==> src/rtl/cache_mem_ctrl_if.sv <==
// Cache-side request/acknowledge bus of cache_mem_ctrl.
// Signal names match the controller's documented port list.
interface cache_mem_ctrl_if;
  logic [31:0] i_addr;
  logic [31:0] i_wdata;
  logic        i_rd;
  logic        i_wr;
  logic        o_ack;
  logic [31:0] o_rdata;
  logic        o_busy;
  logic        o_err;

  modport master (output i_addr, i_wdata, i_rd, i_wr,
                  input  o_ack, o_rdata, o_busy, o_err);
  modport slave  (input  i_addr, i_wdata, i_rd, i_wr,
                  output o_ack, o_rdata, o_busy, o_err);
endinterface

==> src/rtl/cache_mem_ctrl.sv <==
// Memory-side controller: single-cycle cache requests -> SRAM strobe + wait states -> one-cycle ack.
// Optional MEM_CTRL_RANGE_CHECK_EN flags word indices >= DEPTH and suppresses their SRAM strobe.
module cache_mem_ctrl #(
  parameter int AW          = 10,
  parameter int DEPTH       = 1024,
  parameter int WAIT_CYCLES = 1
) (
  input  logic              i_clk,
  input  logic              i_rst_n,
  cache_mem_ctrl_if.slave   bus,
  output logic              o_sram_ce,
  output logic              o_sram_we,
  output logic [AW-1:0]     o_sram_addr,
  output logic [31:0]       o_sram_wdata,
  input  logic [31:0]       i_sram_rdata
);
  typedef enum logic [1:0] {S_IDLE, S_STROBE, S_WAIT, S_ACK} state_t;

  state_t        state_q, state_d;
  logic [AW-1:0] addr_q;
  logic [31:0]   wdata_q, rdata_q;
  logic          wr_q, err_q;
  logic [3:0]    cnt_q;
  logic          accept, range_err;

  assign accept = ((state_q == S_IDLE) || (state_q == S_ACK)) && (bus.i_rd || bus.i_wr);

`ifdef MEM_CTRL_RANGE_CHECK_EN
  assign range_err = ({2'b00, bus.i_addr[31:2]} >= 32'(DEPTH));
`else
  assign range_err = 1'b0;
`endif

  // Address bits outside the word index are intentionally dropped in the default build.
  logic unused_addr;
  assign unused_addr = ^{bus.i_addr, 32'(DEPTH)};

  always_ff @(posedge i_clk or negedge i_rst_n) begin
    if (!i_rst_n) state_q <= S_IDLE;
    else          state_q <= state_d;
  end

  always_comb begin
    state_d      = state_q;
    o_sram_ce    = 1'b0;
    o_sram_we    = 1'b0;
    bus.o_ack    = 1'b0;
    bus.o_busy   = 1'b0;
    bus.o_err    = 1'b0;
    bus.o_rdata  = 32'h0;
    case (state_q)
      S_IDLE:   if (accept) state_d = S_STROBE;
      S_STROBE: begin
        state_d    = S_WAIT;
        bus.o_busy = 1'b1;
        o_sram_ce  = !err_q;
        o_sram_we  = !err_q && wr_q;
      end
      S_WAIT: begin
        bus.o_busy = 1'b1;
        if (cnt_q == 4'd0) state_d = S_ACK;
      end
      S_ACK: begin
        state_d   = accept ? S_STROBE : S_IDLE;
        bus.o_ack = 1'b1;
        bus.o_err = err_q;
        if (!wr_q) bus.o_rdata = err_q ? 32'hDEAD_BEEF : rdata_q;
      end
      default: state_d = S_IDLE;
    endcase
  end

  // Latches stay put between requests so the SRAM address/data lines hold steady.
  always_ff @(posedge i_clk or negedge i_rst_n) begin
    if (!i_rst_n) begin
      addr_q  <= '0;
      wdata_q <= '0;
      wr_q    <= 1'b0;
      err_q   <= 1'b0;
      cnt_q   <= '0;
      rdata_q <= '0;
    end else begin
      if (accept) begin
        addr_q  <= bus.i_addr[AW+1:2];
        wdata_q <= bus.i_wdata;
        wr_q    <= bus.i_wr;
        err_q   <= range_err;
      end
      if (state_q == S_STROBE) cnt_q <= 4'(WAIT_CYCLES);
      if (state_q == S_WAIT) begin
        if (cnt_q == 4'd0) rdata_q <= i_sram_rdata;
        else               cnt_q   <= cnt_q - 4'd1;
      end
    end
  end

  assign o_sram_addr  = addr_q;
  assign o_sram_wdata = wdata_q;
endmodule

==> src/flat_wrapper.sv <==
// flat-port wrapper written by rule: the top's interface ports become plain ports
module cache_mem_ctrl_flat 
#(
  parameter int AW          = 10,
  parameter int DEPTH       = 1024,
  parameter int WAIT_CYCLES = 1
)
  (i_clk, i_rst_n, o_sram_ce, o_sram_we, o_sram_addr, o_sram_wdata, i_sram_rdata, bus_i_addr, bus_i_wdata, bus_i_rd, bus_i_wr, bus_o_ack, bus_o_rdata, bus_o_busy, bus_o_err);
  cache_mem_ctrl_if bus_i ();
  input  logic i_clk;
  input  logic i_rst_n;
  output logic o_sram_ce;
  output logic o_sram_we;
  output logic [AW-1:0] o_sram_addr;
  output logic [31:0] o_sram_wdata;
  input  logic [31:0] i_sram_rdata;
  input wire logic [$bits(bus_i.i_addr)-1:0] bus_i_addr;
  input wire logic [$bits(bus_i.i_wdata)-1:0] bus_i_wdata;
  input wire logic [$bits(bus_i.i_rd)-1:0] bus_i_rd;
  input wire logic [$bits(bus_i.i_wr)-1:0] bus_i_wr;
  output wire logic [$bits(bus_i.o_ack)-1:0] bus_o_ack;
  output wire logic [$bits(bus_i.o_rdata)-1:0] bus_o_rdata;
  output wire logic [$bits(bus_i.o_busy)-1:0] bus_o_busy;
  output wire logic [$bits(bus_i.o_err)-1:0] bus_o_err;
  assign bus_i.i_addr = bus_i_addr;
  assign bus_i.i_wdata = bus_i_wdata;
  assign bus_i.i_rd = bus_i_rd;
  assign bus_i.i_wr = bus_i_wr;
  assign bus_o_ack = bus_i.o_ack;
  assign bus_o_rdata = bus_i.o_rdata;
  assign bus_o_busy = bus_i.o_busy;
  assign bus_o_err = bus_i.o_err;
  cache_mem_ctrl #(.AW(AW), .DEPTH(DEPTH), .WAIT_CYCLES(WAIT_CYCLES)) u_core (.i_clk(i_clk), .i_rst_n(i_rst_n), .bus(bus_i), .o_sram_ce(o_sram_ce), .o_sram_we(o_sram_we), .o_sram_addr(o_sram_addr), .o_sram_wdata(o_sram_wdata), .i_sram_rdata(i_sram_rdata));
endmodule
==> config.mk <==
export PLATFORM = asap7
export DESIGN_NAME = cache_mem_ctrl_flat
export DESIGN_NICKNAME = d
export VERILOG_FILES = /design/src/rtl/cache_mem_ctrl_if.sv /design/src/rtl/cache_mem_ctrl.sv /design/src/flat_wrapper.sv
export SDC_FILE = /design/constraint.sdc
export NUM_CORES = 1
export LEC_CHECK = 0
export BUFFER_PORTS_ARGS = -buffer_cell BUFx2_ASAP7_75t_R
export CAP_MARGIN = 20
export CORE_MARGIN = 3
export CORE_UTILIZATION = 48
export CORNER = BC
export DETAILED_ROUTE_END_ITERATION = 7
export GPL_ROUTABILITY_DRIVEN = 0
export PLACE_DENSITY = 0.82
export SYNTH_ARGS = -nofsm -noshare
export SYNTH_HDL_FRONTEND = slang
export SYNTH_SLANG_ARGS = --single-unit
==> constraint.sdc <==
# times in ps, capacitances in fF
create_clock -name i_clk -period 440 [get_ports i_clk]
set_input_delay 44 -clock i_clk [delete_from_list [all_inputs] [get_ports i_clk]]
set_output_delay 44 -clock i_clk [all_outputs]
set_load 10 [all_outputs]
==> results by group, run 1 <==
Outcome
  – Status: finished, final reports clean

Clock tree
  – TritonCTS sink count: 81
  – Root Driver: BUFx4
  – Htree depth: 3
  – CTS tree: done
  – PostCTS Resize Cnt: 0
  – Clock buffer depth: 2
  – Clk Latency, worst-skew pair: about 47 ps
  – Number of buffers inserted during clock tree synthesis: 9
  – Clock Pin Slew Worst Setup and Hold Paths: 19 ps
  – Postcts setup bufs: 0
  – Hold-fix buffers, CTS: 0

Worst setup path
  – CP Class: reg2out
  – WP data required: 396 ps
  – Setup crit end: bus_o_rdata[4]
  – Reg2Reg Launch Point: u_core.cnt_q[3]
  – R2r worst-path depth: 3
  – Crit end category: output pin
  – Max FO, Critical Path: 33
  – CP max stage delay: 86 ps
  – Worst path slowest cell: NOR2x1
  – Reg2reg end: u_core.rdata_q[4]
  – CP startpoint kind: flip-flop
  – Worst path cell trace: NOR2x1, AND3x1, BUFx2
  – Reg2Reg Setup Slack: 181 ps
  – CP Launch Point: u_core.state_q[0]
  – Worst EP arrival: 276 ps

Drt
  – Routed WL per cell: between 2 and 2.5 um
  – Drt first pass iters: 4
  – DRC Markers: 0
  – Post-Route WL: approximately 1.6 mm
  – Antenna-violating nets left: 0
  – Vias per inst: 6.658
  – Initial drt markers: 178
  – Vias: 4707

Finish
  – N_diodes: 0
  – Area grow syn2layout: 27.94%
  – Fillers: 593
  – Share of cells above drive strength 1: 0.3418
  – Finished Cell Area: roughly 74 um2
  – Final net count: between 700 and 800

STA
  – Fin. max-slew vios: 0
  – Rel. slew slack: 0.3592
  – Hold Vio Cnt, Final: 0
  – Slew @ Worst Pin: about 200 ps
  – Setup total negative slack: 0 ps
  – RSZ-0062 raised after global routing: false
  – Fin crit period: 320.1 ps
  – Fmax: 3.124 GHz
  – Setup violators final: 0
  – Clock skew: about 2.8 ps
  – Tcrit/Tclk final: 0.7275

Global route
  – M2 Use GR: 0.1240
  – Number of global-route vias before repair: 4296
  – Global Route Usage Sum: 0.06542
  – Total gr overflow: 0
  – Routing usage on M3: 0.1054
  – GR peak layer: M2
  – First-pass GRT wire length: 2.371 mm
  – GR Layer Usage M4: 0.06371
  – Largest net degree at the start of global routing: between 50 and 60

Hold path
  – Hold Crit Class: in2reg

Logic synthesis
  – Synthesized instance count: 414
  – Synthesized area per cell: approximately 0.14 um2
  – Synth unique cells: 26
  – Synthesized area: slightly below 60 um2
  – #FFs+latches synth: 81
  – Most used DFF post-synth: DFFASRHQNx1
  – YS warnings: 1
  – Seq/Total Area, Yosys: 0.5306
  – Ys async rst share: 1.000

Place
  – Placed cell area: 71.89 um2
  – HPWL after DPL: 1.237 mm
  – PortBufs: 155

Die
  – Die height: 16.98 um
  – Die width: 16.98 um
  – CORE AREA: 114.9 um2
  – # rows: 39
  – Die area: 288.3 um2
  – Initial Utilization: 0.5038
  – Num ports: 179

Power
  – PwrDens: about 25000 nW/um2
  – Maximum VDD drop: about 9900 uV
  – Leakage power: 33.70 nW

Flow run
  – Max_cap viols: 0
==> per-layer routing <==
layer  up-vias  wire length [um]  share of wire
M4          75               363           0.22
M7           -                 0              0
M1        1725                 -              -
M6           0                 0              0
M3         421               641           0.39
M5           0               128          0.079
M2        2486               495           0.30
==> synth_stat cells, types with 2 or more instances <==
library cell  instances  area (um2)
NOR2x1                2      0.1750
AND3x1               78       6.823
OA211x2               2      0.2333
BUFx3                 8      0.6998
AO21x1               46       4.024
AO21x2               28       2.858
INVx1                82       3.587
BUFx6f                4      0.5832
AOI21x1               2      0.2333
DFFASRHQNx1          81       30.71
BUFx2                27       1.968
NAND2x1               4      0.3499
AND5x1               33       3.849
OR3x1                 3      0.2624
BUFx4f                2      0.2333
OR2x2                 2      0.1750
==> how the worst min path moves through the flow <==
stage	startpoint	end	slack [ps]	cells past startpoint
after floorplan	i_rst_n	u_core.cnt_q[0]	27	0
after global placement	u_core.rdata_q[7]	u_core.rdata_q[7]	39	1
after detailed placement	u_core.rdata_q[7]	u_core.rdata_q[7]	41	1
after CTS	bus_i_wr	u_core.wr_q	8	2
after global routing	bus_i_wr	u_core.wr_q	6	2
final	bus_i_wr	u_core.wr_q	9	2
==> cell usage in the layout, fill, tap and decap left out, drive strengths merged <==
cell       instances
TIELO              1
OR2                2
OA21               1
AND2               1
TIEHI             81
OR5                1
AND3              78
AND4               1
AND5              33
NOR2               2
MAJ                1
OR3                4
DFFASRHQN         81
AOI21              2
AO21              74
OA211              2
XNOR2              1
NAND2              5
BUF              174
INV               84
==> cell families after synthesis <==
logic type	synth area share
fa+ha+maj	0.002268
xor+xnor	0.003023
buf+inv	0.1222
flops	0.5306
other cells	0.001512
compound gates	0.1287
simple gates	0.2116
==> stage by stage <==
| stage | utilization | setup slack (ps) | hold slack, ps | instances | total power [mW] |
|---|---|---|---|---|---|
| floorplan | - | 236.5 | 27.10 | 494 | 1.518 |
| global placement | 0.6259 | 177.0 | 39.34 | 691 | 1.655 |
| detailed placement | 0.6259 | 174.3 | 40.88 | 691 | 1.670 |
| CTS | 0.6446 | 122.9 | 7.573 | 707 | 1.881 |
| global route | 0.6446 | 108.6 | 6.454 | 707 | 1.932 |
| finish | 0.6446 | 119.9 | 8.655 | 707 | 1.876 |
==> registers in the layout, summed over array words and instances (netlist names) <==
name and cells:
u_core.cnt_q 4, u_core.wr_q 1, u_core.state_q 2, u_core.o_sram_addr 10, u_core.rdata_q 32, u_core.o_sram_wdata 32
==> cell type report <==
type	instances	area (um2)	area share
Timing Repair Buffer	160	11.74	0.1585
Tie cell	82	3.587	0.04844
Tap cell	78	2.274	0.03072
Sequential cell	81	30.71	0.4147
Inverter	82	3.587	0.04844
Multi-Input combinational cell	208	20.00	0.2702
Clock inverter	2	0.1750	0.002363
Clock buffer	14	1.968	0.02659
==> power breakdown <==
group          total (mW)  internal, mW  switching [mW]
sequential          0.546         0.475          0.0715
clock               0.214         0.118          0.0959
combinational        1.12         0.381           0.734
total                1.88         0.974           0.902
==> critical path: cells and delay by family, from the launching register on <==
kind,cells,cell delay (ps)
and+or+nand+nor,2,113
buffers and inverters,1,26
DFF,1,73
Power figures use the tool's default switching activity.
==> inputs of run 2 (changes only) <==
--- a/config.mk
+++ b/config.mk
@@ -8,11 +8,11 @@
 export BUFFER_PORTS_ARGS = -buffer_cell BUFx2_ASAP7_75t_R
 export CAP_MARGIN = 20
 export CORE_MARGIN = 3
-export CORE_UTILIZATION = 48
+export CORE_UTILIZATION = 45
 export CORNER = BC
 export DETAILED_ROUTE_END_ITERATION = 7
 export GPL_ROUTABILITY_DRIVEN = 0
-export PLACE_DENSITY = 0.82
+export PLACE_DENSITY = 0.81
 export SYNTH_ARGS = -nofsm -noshare
 export SYNTH_HDL_FRONTEND = slang
 export SYNTH_SLANG_ARGS = --single-unit
==> constraint.sdc (replaced) <==
# times in ps, capacitances in fF
create_clock -name i_clk -period 280 [get_ports i_clk]
set_input_delay 28 -clock i_clk [delete_from_list [all_inputs] [get_ports i_clk]]
set_output_delay 28 -clock i_clk [all_outputs]
set_load 10 [all_outputs]
==> results by group, run 2 (synthesized netlist as in run 1, its figures left out) <==
Outcome
  – Status: finished, final reports clean

Finish
  – Most frequent cells in the layout: BUFx2 (200), INVx1 (82), DFFASRHQNx1 (81), TIEHIx1 (81), AND3x1 (78)
  – Finished Cell Area: 78.08 um2
  – Share of cells above drive strength 1: 0.3944
  – Fillers: 615
  – N_diodes: 0
  – Area grow syn2layout: 34.92%
  – Final net count: 777
  – Commonest non-fill, non-tap cell in the layout: BUFx2

Clock tree
  – Clock buffer depth: 2
  – CTS tree: done
  – Htree depth: 3
  – Number of buffers inserted during clock tree synthesis: 9
  – Clock Pin Slew Worst Setup and Hold Paths: 19 ps
  – TritonCTS sink count: 81
  – Clk Latency, worst-skew pair: 47 ps
  – Root Driver: BUFx4

STA
  – Clock skew: between 2 and 3 ps
  – Tcrit/Tclk final: 0.9291
  – Fmax: 3.844 GHz
  – WHS: about 2.1 ps
  – Fin. max-slew vios: 0
  – Final WS setup: around 20 ps
  – Hold Vio Cnt, Final: 0
  – Setup violators final: 0
  – Setup total negative slack: 0 ps
  – RSZ-0062 raised after global routing: false
  – Rel. slew slack: 0.6392
  – Slew @ Worst Pin: approximately 120 ps
  – Fin crit period: 260.1 ps

Global route
  – Largest net degree at the start of global routing: 51
  – GR Layer Usage M4: 0.06314
  – Total gr overflow: 0
  – Global Route Usage Sum: 0.06654
  – Number of global-route vias before repair: 4673
  – First-pass GRT wire length: 2.558 mm
  – Routing usage on M3: 0.1079
  – GR peak layer: M2
  – M2 Use GR: 0.1284

Drt
  – WL M3: between 600 and 700 um
  – Routed WL per cell: 2.226 um
  – DRC Markers: 0
  – Vias: 4954
  – Post-Route WL: 1.701 mm
  – Vias per inst: 6.484
  – M4 wire length: roughly 380 um
  – Drt first pass iters: 4
  – Antenna-violating nets left: 0
  – Initial drt markers: 192
  – M2 WL: 525 um

Die
  – CORE AREA: 124.9 um2
  – Die area: 300.7 um2
  – Num ports: 179
  – Die height: 17.34 um
  – Die width: 17.34 um
  – Initial Utilization: 0.4632
  – # rows: 41

Hold path
  – Hold Crit Class: in2async

Power
  – PwrDens: 37950 nW/um2
  – Sequential cell fraction of total power: 0.277
  – P_int: 1.533 mW
  – Leakage power: 36.26 nW
  – Clk network pwr share: 0.102
  – Sw Pwr: 1.430 mW
  – Maximum VDD drop: around 17000 uV
  – Comb power frac: 0.621
  – Switching Share: 0.4825

Worst setup path
  – CP startpoint kind: flip-flop
  – WP data required: 252 ps
  – Worst EP arrival: 232 ps
  – Max FO, Critical Path: 33
  – Crit end category: output pin
  – CP Class: reg2out

Place
  – PortBufs: 155
  – Placed cell area: 72.71 um2
  – Setup WS pre-CTS: about 50 ps
  – HPWL after DPL: 1.259 mm

Flow run
  – Max_cap viols: 0
-- run 2: cell count changes in the layout (fill, tap and decap cells not counted), moves of 2 or more --
cell    change
BUFx6f      +3
BUFx3       +5
BUFx2      +45
BUFx12      -2
INVx4       +2
-- run 2: power by group through the flow --
stage	Sequential (mW)	Clock, mW	Combinational [mW]
floorplan	0.819	0	1.57
global placement	0.834	0	1.79
detailed placement	0.838	0	1.81
CTS	0.825	0.307	1.83
global route	0.828	0.318	1.91
finish	0.820	0.303	1.84
-- run 2: per-stage QoR --
stage / utilization / std cells / total power, mW
finish: 0.6249 / 764 / 2.963
global route: 0.6249 / 764 / 3.058
CTS: 0.6225 / 760 / 2.961
detailed placement: 0.5820 / 701 / 2.645
global placement: 0.5820 / 701 / 2.621
floorplan: - / 494 / 2.386
-- run 2: final cells by class --
cell class,instances,area [um2],area share
Clock buffer,13,1.677,0.02148
Clock inverter,3,0.2479,0.003175
Inverter,82,3.587,0.04594
Multi-Input combinational cell,208,19.99,0.2560
Sequential cell,81,30.71,0.3933
Tap cell,82,2.391,0.03063
Tie cell,82,3.587,0.04594
Timing Repair Buffer,213,15.89,0.2035
-- run 2: timing repair --
action / 4_1_cts / 5_1_grt
hold buffers: 43 / 2
setup buffers: 0 / 2
endpoints found under the setup margin: 0 / 1
resized for setup: 0 / 1
endpoints found under the hold margin: 56 / 2
-- run 2: per-layer routing --
layer | share of wire | up-vias
M4 | 0.22 | 78
M2 | 0.31 | 2608
M3 | 0.40 | 434
M5 | 0.074 | 2
M1 | - | 1832
M7 | 0 | -
M6 | 0 | 0
-- run 2: final timing paths --
kind                                   start                endpoint  slack [ps]  cells past startpoint
hold reg to reg            u_core.rdata_q[7]       u_core.rdata_q[7]          40                      1
setup / recovery           u_core.state_q[1]              bus_o_busy          20                      4
hold / removal                       i_rst_n      u_core.rdata_q[25]           2                      2
setup reg to reg           u_core.state_q[1]   u_core.o_sram_addr[0]          62                      4
min in group i_clk             bus_i_addr[2]   u_core.o_sram_addr[0]           6                      3
max in group asynchronous            i_rst_n  u_core.o_sram_wdata[2]         189                      3
-- run 2: critical path, stage by stage (launching register included) --
cell	delay (ps)
DFFASRHQNx1	52
XNOR2x2	43
BUFx3	38
INVx1	13
BUFx2	28
